==> config.mk <==
export PLATFORM = ihp-sg13g2
export DESIGN_NAME = iob_vexriscv_bus_merge
export DESIGN_NICKNAME = d
export VERILOG_FILES = /design/src/rtl/iob_bus_pkg.sv /design/src/rtl/iob_rr_arb2.sv /design/src/rtl/iob_vexriscv_bus_merge.sv
export SDC_FILE = /design/constraint.sdc
export NUM_CORES = 1
export LEC_CHECK = 0
export ABC_AREA = 1
export BUFFER_PORTS_ARGS = -buffer_cell sg13g2_buf_2
export CAP_MARGIN = 40
export CORE_MARGIN = 22
export CORE_UTILIZATION = 38
export DETAILED_ROUTE_END_ITERATION = 12
export PLACE_DENSITY = 0.68
export SLEW_MARGIN = 10
export SYNTH_ARGS = -nofsm -noshare
export SYNTH_HDL_FRONTEND = slang
export SYNTH_HIERARCHICAL = 1
export SYNTH_SLANG_ARGS = --single-unit
==> constraint.sdc <==
create_clock -name clk -period 4 [get_ports clk]
set_input_delay 0.8 -clock clk [delete_from_list [all_inputs] [get_ports clk]]
set_output_delay 0.8 -clock clk [all_outputs]
set_load 0.02 [all_outputs]
==> src/rtl/iob_bus_pkg.sv <==
// Shared definitions for the packed native bus: widths, field offsets and
// the merge-block state encoding.
package iob_bus_pkg;

   typedef enum logic {
      StIdle = 1'b0,
      StBusy = 1'b1
   } state_e;

   function automatic int unsigned strb_w(input int unsigned data_w);
      return data_w / 8;
   endfunction

   function automatic int unsigned req_w(input int unsigned addr_w, input int unsigned data_w);
      return 1 + addr_w + data_w + data_w / 8;
   endfunction

   function automatic int unsigned resp_w(input int unsigned data_w);
      return data_w + 1;
   endfunction

   // Request is {valid, addr, wdata, wstrb} with wstrb in the LSBs.
   function automatic int unsigned valid_off(input int unsigned addr_w,
                                             input int unsigned data_w);
      return addr_w + data_w + data_w / 8;
   endfunction

   function automatic int unsigned addr_off(input int unsigned data_w);
      return data_w + data_w / 8;
   endfunction

   function automatic int unsigned wdata_off(input int unsigned data_w);
      return data_w / 8;
   endfunction

   localparam int unsigned WstrbOff = 0;

   // Response is {rdata, ready}.
   localparam int unsigned ReadyOff = 0;
   localparam int unsigned RdataOff = 1;

endpackage

==> src/rtl/iob_rr_arb2.sv <==
// Two-way round-robin pick; on a tie the master not granted last time wins.
module iob_rr_arb2 (
   input  logic [1:0] req_i,
   input  logic       last_grant_i,
   output logic [1:0] grant_o,
   output logic       grant_idx_o
);

   always_comb begin
      grant_idx_o = 1'b0;
      case (req_i)
         2'b01:   grant_idx_o = 1'b0;
         2'b10:   grant_idx_o = 1'b1;
         2'b11:   grant_idx_o = ~last_grant_i;
         default: grant_idx_o = 1'b0;
      endcase
      grant_o = 2'b00;
      if (|req_i) grant_o[grant_idx_o] = 1'b1;
   end

endmodule

==> src/rtl/iob_vexriscv_bus_merge.sv <==
// Merges the VexRiscv dbus (m0) and ibus (m1) onto one native port with a
// registered request and one outstanding transaction.
module iob_vexriscv_bus_merge
   import iob_bus_pkg::*;
#(
   parameter  int unsigned ADDR_W = 32,
   parameter  int unsigned DATA_W = 32,
   localparam int unsigned REQ_W  = req_w(ADDR_W, DATA_W),
   localparam int unsigned RESP_W = resp_w(DATA_W)
) (
   input  logic              clk,
   input  logic              rst,
   input  logic [ REQ_W-1:0] m0_req,
   output logic [RESP_W-1:0] m0_resp,
   input  logic [ REQ_W-1:0] m1_req,
   output logic [RESP_W-1:0] m1_resp,
   output logic [ REQ_W-1:0] s_req,
   input  logic [RESP_W-1:0] s_resp,
   output logic              busy,
   output logic              owner
);

   localparam int unsigned STRB_W   = strb_w(DATA_W);
   localparam int unsigned VALID_O  = valid_off(ADDR_W, DATA_W);
   localparam int unsigned ADDR_O   = addr_off(DATA_W);
   localparam int unsigned WDATA_O  = wdata_off(DATA_W);

   state_e              state_q, state_d;
   logic                valid_q, valid_d;
   logic [ADDR_W-1:0]   addr_q, addr_d;
   logic [DATA_W-1:0]   wdata_q, wdata_d;
   logic [STRB_W-1:0]   wstrb_q, wstrb_d;
   logic                owner_q, owner_d;
   logic                last_grant_q, last_grant_d;

   logic [1:0]          arb_req;
   logic [1:0]          arb_grant;
   logic                arb_idx;
   logic [REQ_W-1:0]    win_req;
   logic                s_ready;

   // Requests are only arbitrated while idle, so a completing master that
   // still holds valid is never reissued.
   assign arb_req = (state_q == StIdle) ? {m1_req[VALID_O], m0_req[VALID_O]} : 2'b00;
   assign win_req = arb_idx ? m1_req : m0_req;
   assign s_ready = s_resp[ReadyOff];

   iob_rr_arb2 u_arb (
      .req_i        (arb_req),
      .last_grant_i (last_grant_q),
      .grant_o      (arb_grant),
      .grant_idx_o  (arb_idx)
   );

   always_comb begin
      state_d      = state_q;
      valid_d      = valid_q;
      addr_d       = addr_q;
      wdata_d      = wdata_q;
      wstrb_d      = wstrb_q;
      owner_d      = owner_q;
      last_grant_d = last_grant_q;
      case (state_q)
         StIdle: begin
            if (|arb_grant) begin
               addr_d       = win_req[ADDR_O +: ADDR_W];
               wdata_d      = win_req[WDATA_O +: DATA_W];
               wstrb_d      = win_req[WstrbOff +: STRB_W];
               valid_d      = 1'b1;
               owner_d      = arb_idx;
               last_grant_d = arb_idx;
               state_d      = StBusy;
            end
         end
         StBusy: begin
            if (s_ready) begin
               valid_d = 1'b0;
               state_d = StIdle;
            end
         end
         default: state_d = StIdle;
      endcase
   end

   always_ff @(posedge clk) begin
      if (rst) begin
         state_q      <= StIdle;
         valid_q      <= 1'b0;
         addr_q       <= '0;
         wdata_q      <= '0;
         wstrb_q      <= '0;
         owner_q      <= 1'b0;
         last_grant_q <= 1'b1;
      end else begin
         state_q      <= state_d;
         valid_q      <= valid_d;
         addr_q       <= addr_d;
         wdata_q      <= wdata_d;
         wstrb_q      <= wstrb_d;
         owner_q      <= owner_d;
         last_grant_q <= last_grant_d;
      end
   end

   // Spurious slave responses while idle are dropped by gating on busy.
   always_comb begin
      busy    = (state_q == StBusy);
      owner   = owner_q;
      s_req   = busy ? {valid_q, addr_q, wdata_q, wstrb_q} : '0;
      m0_resp = (busy && !owner_q) ? s_resp : '0;
      m1_resp = (busy && owner_q) ? s_resp : '0;
   end

endmodule

==> results of run 1 <==
[cell usage in the layout, fill, tap and decap left out]
cell / count
inv_1: 318
nand2_1: 317
buf_2: 309
nor2_1: 206
buf_1: 73
dfrbpq_1: 72
tiehi: 72
nor2b_1: 53
nand2_2: 33
nor2b_2: 17
buf_16: 16
a21oi_1: 3
inv_4: 2
nor2_2: 2
inv_8: 1
o21ai_1: 1
inv_2: 1
nor3_1: 1
buf_8: 1
[how the worst max path moves through the flow]
stage | startpoint | endpoint | slack, ps | cells past startpoint
floorplan | m1_req[68] | addr_q[10] | 2090 | 11
global placement | m1_req[68] | addr_q[6] | 1220 | 14
detailed placement | m1_req[68] | addr_q[6] | 1160 | 14
CTS | m1_req[68] | addr_q[1] | 1480 | 15
global route | m1_req[68] | addr_q[6] | 1280 | 14
finish | m1_req[68] | addr_q[7] | 1530 | 14
[kinds of logic (layout without fill, tap and decap cells)]
logic type / count (synthesis) / after routing / share of synthesized area [%]
and+or+nand+nor: 629 / 629 / 42.96
buffers and inverters: 368 / 721 / 25.62
DFF: 72 / 72 / 31.03
AOI/OAI and AO/OA: 4 / 4 / 0.3193
other: 1 / 72 / 0.06386
[power by group through the flow]
stage,registers [mW],logic (mW),clock network (mW)
after global placement,1.21,0.790,0
after floorplan,1.20,0.701,0
after CTS,1.20,0.800,0.883
after global routing,1.21,0.894,0.916
after detailed placement,1.21,0.797,0
final,1.20,0.786,0.862
[through the flow]
stage,instances,setup slack [ps]
2_1_floorplan,1145,2095
3_3_place_gp,1473,1225
3_5_place_dp,1473,1156
4_1_cts,1498,1483
5_1_grt,1498,1284
6_report,1498,1530
[state kept, by name, indices dropped and copies added, names as in the netlist]
name and flops:
last_grant_q 1, busy 1, valid_q 1, addr_q 32, wstrb_q 4, owner 1
wdata_q 32
[tightest hold or removal path, cell delays in order (launching register included)]
cell      delay (ps)
dfrbpq_1         170
inv_1             30
a21oi_1           50
[metal layers]
metal   part of all wire (%)  up-vias  global-route usage, %
Metal1                     -     3716                      -
Metal5                     0        -                      0
Metal3                    45       48                  13.08
Metal2                    53     2473                  18.76
Metal4                   1.6        0                 0.1684
[layout make-up]
cell class	count	area share, %
clock inverter	8	0.2936
inverter	314	11.70
tie	72	3.524
timing repair buffer	382	22.48
multi-input combinational	633	33.17
sequential	72	23.79
clock buffer	17	5.053
==> summary.md, run 1 <==
| Metric | Value |
|---|---|
| Status | `finished, violations left` |
| Violated checks | `max-fanout violations` |
| Row Count | `45` |
| Routed len/inst | `18.52 microns` |
| Io pins | `310` |
| Total power | `2.848 mW` |
| Req. time, crit path | `4190 ps` |
| Final setup violation count | `0` |
| Reg2reg start | `busy` |
| Final Hold Viols | `0` |
| VDD IR max | `0.008415 V` |
| Flops & latches, synth | `72` |
| Post-route setup TNS | `0 ps` |
| Worst-path clk slew | `30 ps` |
| # fillers | `1,940` |
| Vias/cell | `4.164` |
| Initial Utilization | `38.67%` |
| Ant. Diodes | `0` |
| Min-Delay Path Class | `flop to flop` |
| Num CTS Buffers | `17` |
| Metal4 wire len | `435 microns` |
| Predominant post-synthesis flop cell | `dfrbpq_1` |
| Drt pass-1 iters | `4` |
| Switch Pwr | `0.7485 mW` |
| Clock root cell | `buf_8` |
| Drt drc | `0` |
| Slew headroom | `86.29%` |
| Post-route cell area | `14,830 sq um` |
| Synth top cells by count | `317 x nand2_1, 310 x inv_1, 206 x nor2_1` |
| WL Metal2 | `14,720 microns` |
| Overflow after GRT | `0` |
| Switching Share | `26.28%` |
| Max stage delay on crit path | `280 ps` |
| Pwr dens | `192.0 nW/um^2` |
| Top cell type's share of synthesized area | `31.03%` |
| Layout cell share with drive strength beyond 1 | `25.50%` |
| Post-synthesis instance area | `11,370 sq um` |
| Area occupied by multi-input gates | `4919 sq um` |
| Die height | `216.9 microns` |
| Htree depth | `4` |
| Worst path arrival time | `2660 ps` |
| DP Area | `14,040 sq um` |
| Synth area leader | `dfrbpq_1` |
| R2r setup slk | `1750 ps` |
| Total Wirelength | `27,740 microns` |
| Crit path max-delay family | `buffers and inverters` |
| RR Endpoint | `addr_q[7]` |
| CP endpoint kind | `flop` |
| Critical-path top delay cell | `a21oi_1` |
| WS Path Type | `input pin to flop` |
| Netlist cell types | `20` |
| WHS Path Cells | `2` |
| Maximum clock rate | `0.4048 GHz` |
| First-pass GRT wire length | `41,980 microns` |
| Hold_sp | `valid_q` |
| Clock share of power | `30.3%` |
| Post-CTS Setup Bufs | `0` |
| Final period util | `61.76%` |
| Die area | `47,060 sq um` |
| Max Root-Sink Buffers | `2` |
| Die X | `216.9 microns` |
| Seq pwr share | `42.1%` |
| Slew @ Worst Pin | `343.7 ps` |
| Metal3 WL post-DR | `12,580 microns` |
| Max Cap Violations | `0` |
| Synth area leaders | `dfrbpq_1 31%, nand2_1 20%, inv_1 15%` |
| Core area | `29,390 sq um` |
| DR vias | `6,237` |
| Vias in the first global route | `6,416` |
| Bufs and invs on worst path | `8` |
| Tapcells | `0` |
| Antenna-violating nets left | `0` |
| Average size of a mapped cell | `10.58 sq um` |
| Top-count cell post-synth | `nand2_1` |
| Fin nets | `1,665` |
| Num Clock Sinks | `72` |
| Cts repair resizes | `0` |
| # port buffers | `309` |
| CTS tree | `built` |
| All-Layer GR Usage | `7.846%` |
| Layout Utilization | `50.45%` |
| P&R area growth vs syn | `30.48%` |
| Int Power | `2.098 mW` |
| Critical Path Fanout Max | `8` |
| Yosys warning count | `4` |
| Final Max Slew Viols | `0` |
| Max-fanout violation count | `1` |
| Layout Skew | `4.716 ps` |
| Tmin final | `2470 ps` |
| Initial antenna violation count | `0` |
| Instance count of the mapped netlist | `1,074` |
| Register area | `3527 sq um` |
| Register area share after synthesis | `31.03%` |
| Post-DP HPWL | `23,840 microns` |
| Hold_buf cts | `0` |
| Hold EP | `valid_q` |
| R2R cell count | `14` |
| Gate power share | `27.6%` |
| Leakage | `964.2 nW` |
| Initial drt markers | `169` |
| Most used cell, CP | `buf_1` |
| Hold WS | `291.9 ps` |
| RePlAce Congestion | `0.6539` |
| Crit-path cells | `buf_2 -> nor2b_1 -> inv_4 -> a21oi_1 -> buf_1 -> buf_1 -> buf_1 -> buf_1 -> buf_1 -> buf_1 -> nor2_1 -> nor2_1 -> nand2_2 -> nor2b_2` |
| Worst-skew pair later-pin latency | `300 ps` |
| Largest net degree at the start of global routing | `17` |
| Worst setup SP type | `input pin` |
| RSZ-0062 raised after global routing | `no` |
Note: power is estimated with default switching activity, not from simulation.
==> run 2: changes to the inputs <==
--- a/config.mk
+++ b/config.mk
@@ -11,7 +11,7 @@
 export CORE_MARGIN = 22
 export CORE_UTILIZATION = 38
 export DETAILED_ROUTE_END_ITERATION = 12
-export PLACE_DENSITY = 0.68
+export PLACE_DENSITY = 0.7
 export SLEW_MARGIN = 10
 export SYNTH_ARGS = -nofsm -noshare
 export SYNTH_HDL_FRONTEND = slang
==> constraint.sdc (replaced) <==
create_clock -name clk -period 2.1 [get_ports clk]
set_input_delay 0.42 -clock clk [delete_from_list [all_inputs] [get_ports clk]]
set_output_delay 0.42 -clock clk [all_outputs]
set_load 0.02 [all_outputs]
==> run 2 against run 1 <==
  * Clock power rose by 89%
  * Cell count grew 0.87%
  * Highest routed layer unchanged
  * Register-to-register slack worse by 1200 ps
  * Critical path depth shrank 7
  * First-iteration DRC count up 12%
  * Combinational power up 93%
  * The flow still finishes with violations (max-fanout violations)
  * Clock skew shrank 3.1 ps
  * Sequential share of layout area fell by 0.19 points
  * Worst setup slack lost 1400 ps
  * Clock-buffer cell count is the same
==> summary.md, run 2 (synthesis gave the netlist of run 1 again) <==
| Metric | Value |
|---|---|
| Layout Skew | `1.662 ps` |
| # fillers | `1,924` |
| Htree depth | `4` |
| Die X | `216.9 microns` |
| Final Max Slew Viols | `0` |
| Post-route setup TNS | `0 ps` |
| Top sig layer | `Metal4` |
| Fin nets | `1,678` |
| Total Wirelength | `27,560 microns` |
| Vias/cell | `4.208` |
| Layout Utilization | `50.86%` |
| Largest net degree at the start of global routing | `17` |
| Most used cell, CP | `buf_1` |
| P&R area growth vs syn | `31.53%` |
| Pwr dens | `364.2 nW/um^2` |
| All-Layer GR Usage | `7.812%` |
| CTS tree | `built` |
| Status | `finished, violations left` |
| Antenna-violating nets left | `0` |
| Final setup violation count | `0` |
| Slew headroom | `91.02%` |
| Max Root-Sink Buffers | `2` |
| Num Clock Sinks | `72` |
| Initial Utilization | `38.67%` |
| Violated checks | `max-fanout violations` |
| Max stage delay on crit path | `290 ps` |
| Final period util | `92.36%` |
| Crit path max-delay family | `buffers and inverters` |
| Row Count | `45` |
| Metal4 wire len | `457 microns` |
| Slew @ Worst Pin | `225.3 ps` |
| Bufs and invs on worst path | `6` |
| Drt pass-1 iters | `4` |
| Clock root cell | `buf_8` |
| Io pins | `310` |
| Min-Delay Path Class | `input pin to flop` |
| Final cell count without fillers | `1,511` |
| Critical Path Fanout Max | `8` |
| Worst-path clk slew | `30 ps` |
| Area occupied by multi-input gates | `4919 sq um` |
| WS Path Type | `flop to output pin` |
| Ant. Diodes | `0` |
| Worst setup SP type | `flop` |
| Critical-path top delay cell | `dfrbpq_1` |
| First-pass GRT wire length | `42,430 microns` |
| Tmin final | `1940 ps` |
| Post-CTS Setup Bufs | `0` |
| Num CTS Buffers | `17` |
| Most common cell after layout, fill and taps aside | `buf_2` |
| RSZ-0062 raised after global routing | `no` |
| Max Cap Violations | `0` |
| Crit-path cells | `buf_1 -> buf_1 -> buf_1 -> buf_2 -> nand2_1 -> inv_1 -> buf_2` |
| Vias in the first global route | `6,486` |
| Leakage | `957.5 nW` |
| Req. time, crit path | `1680 ps` |
| WL Metal2 | `15,070 microns` |
| VDD IR max | `0.01054 V` |
| Die height | `216.9 microns` |
| Top Registers | `addr_q x32, wdata_q x32, wstrb_q x4` |
| Maximum clock rate | `0.5156 GHz` |
| Layout cell share with drive strength beyond 1 | `26.01%` |
| Most frequent cells in the layout | `319 x buf_2, 318 x inv_1, 317 x nand2_1` |
| Post-DP HPWL | `23,810 microns` |
| # port buffers | `309` |
| Drt drc | `0` |
| Worst-skew pair later-pin latency | `290 ps` |
| Register area | `3527 sq um` |
| DR vias | `6,358` |
| Final Hold Viols | `0` |
| Hold_buf cts | `0` |
| Tapcells | `0` |
| Cells after DPL | `1,486` |
| CP endpoint kind | `output pin` |
| Worst path arrival time | `1520 ps` |
| Metal3 WL post-DR | `12,030 microns` |
| Initial drt markers | `190` |
| Initial antenna violation count | `0` |
| Overflow after GRT | `0` |
| Max-fanout violation count | `1` |
| Core area | `29,390 sq um` |
| RePlAce Congestion | `0.6270` |
| Routed len/inst | `18.24 microns` |
| Die area | `47,060 sq um` |
run 2: cell types whose count changed in the layout (fill, tap and decap cells not counted), sizes merged:
cell  previous run  this run
buf            399       412
run 2: path summary, 6_finish.rpt:
path | slack, ps | to | start | depth (start not counted)
worst max-delay path | 160 | s_req[37] | busy | 7
worst max register to register | 510 | addr_q[16] | busy | 10
worst min register to register | 300 | valid_q | valid_q | 2
worst min-delay path | 280 | owner | rst | 2
run 2: layer usage:
metal   vias to the layer above  global-route usage (%)
Metal1                     3738                       -
Metal2                     2568                   19.53
Metal3                       52                   12.48
Metal4                        0                 0.01871
Metal5                        -                       0
run 2: final cells by class:
type	count	area share, %
flip-flops and latches	72	23.60
multi-input cells	633	32.90
clock buffers	17	5.013
clock inverters	8	0.2913
tie cells	72	3.496
repair buffers	395	23.10
inverters	314	11.60
run 2: through the flow:
step	hold slack (ps)	area (sq um)	worst slack, ps	total power, mW
finish	279.6	14950	160.5	5.444
global route	253.5	14950	4.545	5.766
CTS	257.0	14950	37.26	5.514
detailed placement	295.9	14150	264.5	3.846
global placement	283.6	14150	303.6	3.822
floorplan	270.9	11880	485.4	3.622
run 2: repair_timing:
| action | in CTS | in global routing |
|---|---|---|
| setup endpoints to repair | 0 | 16 |
| hold endpoints to repair | 0 | 0 |
| resized for setup | 0 | 2 |
run 2: where the power goes:
part / switching (mW) / internal, mW
Clock: 0.482 / 1.15
Sequential: 0.0806 / 2.21
Combinational: 0.865 / 0.656
==> run 3: changes to the inputs <==
--- a/config.mk
+++ b/config.mk
@@ -5,13 +5,12 @@
 export SDC_FILE = /design/constraint.sdc
 export NUM_CORES = 1
 export LEC_CHECK = 0
-export ABC_AREA = 1
 export BUFFER_PORTS_ARGS = -buffer_cell sg13g2_buf_2
 export CAP_MARGIN = 40
 export CORE_MARGIN = 22
 export CORE_UTILIZATION = 38
 export DETAILED_ROUTE_END_ITERATION = 12
-export PLACE_DENSITY = 0.7
+export PLACE_DENSITY = 0.75
 export SLEW_MARGIN = 10
 export SYNTH_ARGS = -nofsm -noshare
 export SYNTH_HDL_FRONTEND = slang
==> run 3 against run 2 <==
  * The flow still finishes with violations (max-fanout violations)
  * Via count fell by 26%
  * Power is 14% lower
  * Maximum frequency is 8.1% higher
  * Worst setup slack better by 150 ps
  * Synthesized area is 24% lower
  * Critical path depth down 1
  * Die area shrank 19%
  * Cell area down 18%
  * Routed wire length fell by 11%
  * Sequential share of layout area grew 5.2 points
  * Sequential power decreased by 7%
  * Clock skew up 2.5 ps
  * Critical endpoint is now s_req[60]
==> summary.md, run 3 <==
| Metric | Value |
|---|---|
| Status | `finished, violations left` |
| Violated checks | `max-fanout violations` |
| Post-DP HPWL | `21,110 microns` |
| Final Max Slew Viols | `0` |
| Instance count of the mapped netlist | `554` |
| Pre-CTS setup slack | `208.8 ps` |
| Layout cell share with drive strength beyond 1 | `34.40%` |
| Die X | `195.0 microns` |
| Final WS setup | `305.6 ps` |
| RePlAce Congestion | `0.6503` |
| Min-Delay Path Class | `input pin to flop` |
| Hold_buf cts | `0` |
| Initial Utilization | `38.98%` |
| Yosys warning count | `4` |
| Top Registers | `addr_q x32, wdata_q x32, wstrb_q x4` |
| Slew headroom | `89.20%` |
| Top cell type's share of synthesized area | `40.72%` |
| Vias in the first global route | `4,900` |
| Final period util | `85.45%` |
| Max-fanout violation count | `1` |
| Drt drc | `0` |
| Synth top cells by count | `72 x dfrbpq_1, 72 x o21ai_1, 71 x inv_1` |
| Req. time, crit path | `1680 ps` |
| Netlist cell types | `22` |
| Total Wirelength | `24,570 microns` |
| P&R area growth vs syn | `41.52%` |
| Final cell count without fillers | `971` |
| CP endpoint kind | `output pin` |
| Initial drt markers | `171` |
| Core area | `22,220 sq um` |
| Max Cap Violations | `0` |
| Slew @ Worst Pin | `270.7 ps` |
| Num Clock Sinks | `72` |
| CTS tree | `built` |
| Synth area leaders | `dfrbpq_1 41%, mux2_1 14%, o21ai_1 7.5%` |
| Die height | `195.0 microns` |
| Post-route setup TNS | `0 ps` |
| Drt pass-1 iters | `4` |
| Worst-path clk slew | `30 ps` |
| Routed len/inst | `25.31 microns` |
| Num CTS Buffers | `17` |
| Clock root cell | `buf_8` |
| Vias/cell | `4.853` |
| Critical Path Fanout Max | `8` |
| Row Count | `39` |
| VDD IR max | `0.007420 V` |
| Average size of a mapped cell | `15.64 sq um` |
| Tapcells | `0` |
| Antenna-violating nets left | `0` |
| Maximum clock rate | `0.5573 GHz` |
| RSZ-0062 raised after global routing | `no` |
| DR vias | `4,712` |
| Most common cell after layout, fill and taps aside | `buf_2` |
| Metal3 WL post-DR | `11,530 microns` |
| WL Metal2 | `12,800 microns` |
| Synth area leader | `dfrbpq_1` |
| Predominant post-synthesis flop cell | `dfrbpq_1` |
| Max Root-Sink Buffers | `2` |
| Most frequent cells in the layout | `312 x buf_2, 79 x inv_1, 72 x o21ai_1, 72 x dfrbpq_1, 72 x tiehi` |
| Cts repair resizes | `0` |
| Ant. Diodes | `0` |
| Initial antenna violation count | `0` |
| Fin nets | `1,138` |
| All-Layer GR Usage | `8.445%` |
| Htree depth | `4` |
| Total power | `4.661 mW` |
| Largest net degree at the start of global routing | `17` |
| Post-route cell area | `12,260 sq um` |
| Leakage | `699.7 nW` |
| First-pass GRT wire length | `35,760 microns` |
| Post-CTS Setup Bufs | `0` |
| # fillers | `1,286` |
| Final Hold Viols | `0` |
| WS Path Type | `flop to output pin` |
| Flops & latches, synth | `72` |
| Die area | `38,020 sq um` |
| Cells after DPL | `946` |
| Worst path arrival time | `1370 ps` |
| Pwr dens | `380.2 nW/um^2` |
| Final setup violation count | `0` |
| Io pins | `310` |
| Register area share after synthesis | `40.72%` |
| Tmin final | `1794 ps` |
| Worst setup SP type | `flop` |
| Metal4 wire len | `238 microns` |
| # port buffers | `309` |
| Worst-skew pair later-pin latency | `290 ps` |
| DP Area | `11,470 sq um` |
| Overflow after GRT | `0` |
| Hold WS | `284.2 ps` |
| Post-synthesis instance area | `8662 sq um` |
| Layout Skew | `4.125 ps` |
| Layout Utilization | `55.17%` |
==> run 3: changes by cell type after synthesis, moves of 9 or more <==
cell and delta:
and2_1 +67, buf_2 -9, inv_1 -239, mux2_1 +68
nand2_1 -316, nand2_2 -33, nand3_1 +70, nor2_1 -136
nor2b_1 -51, nor2b_2 -17, o21ai_1 +71
==> run 3: logic make-up (layout without fill, tap and decap cells) <==
family	Yosys count	after routing	synth area share, %
AO/OA/AOI/OAI	76	76	7.980
buffers and inverters	121	467	15.71
flip-flops	72	72	40.72
multiplexers	68	68	14.24
other	1	72	0.08379
AND/OR/NAND/NOR	216	216	21.26
==> run 3: final timing paths <==
path | from | end | slack [ps] | cells after the start
hold / removal | rst | owner | 280 | 2
setup / recovery | busy | s_req[60] | 310 | 6
setup reg to reg | busy | addr_q[2] | 440 | 8
hold reg to reg | wstrb_q[2] | wstrb_q[2] | 300 | 2
==> run 3: layout make-up <==
cell class / count / area, sq um / share of cell area [%]
Multi-Input combinational cell: 360 / 3767 / 30.73
Sequential cell: 72 / 3527 / 28.77
Timing Repair Buffer: 370 / 3251 / 26.52
Clock buffer: 17 / 749.3 / 6.113
Tie cell: 72 / 522.5 / 4.263
Inverter: 72 / 397.4 / 3.242
Clock inverter: 8 / 43.55 / 0.3552
==> run 3: worst max-delay path, cell delays in order, from the launching register on <==
cell,delay [ps]
dfrbpq_1,290
inv_4,90
buf_1,140
buf_1,160
buf_1,180
nor2_1,100
buf_2,120
==> run 3: routing by layer <==
metal	track usage [%]	part of all wire [%]	up-vias
Metal5	0	0	-
Metal3	14.03	47	38
Metal4	0.1390	0.97	0
Metal1	-	-	2591
Metal2	20.30	52	2083
==> run 3: where the power goes <==
part	internal, mW	switching (mW)
sequential	2.09	0.0327
clock	1.15	0.465
combinational	0.403	0.522
total	3.64	1.02
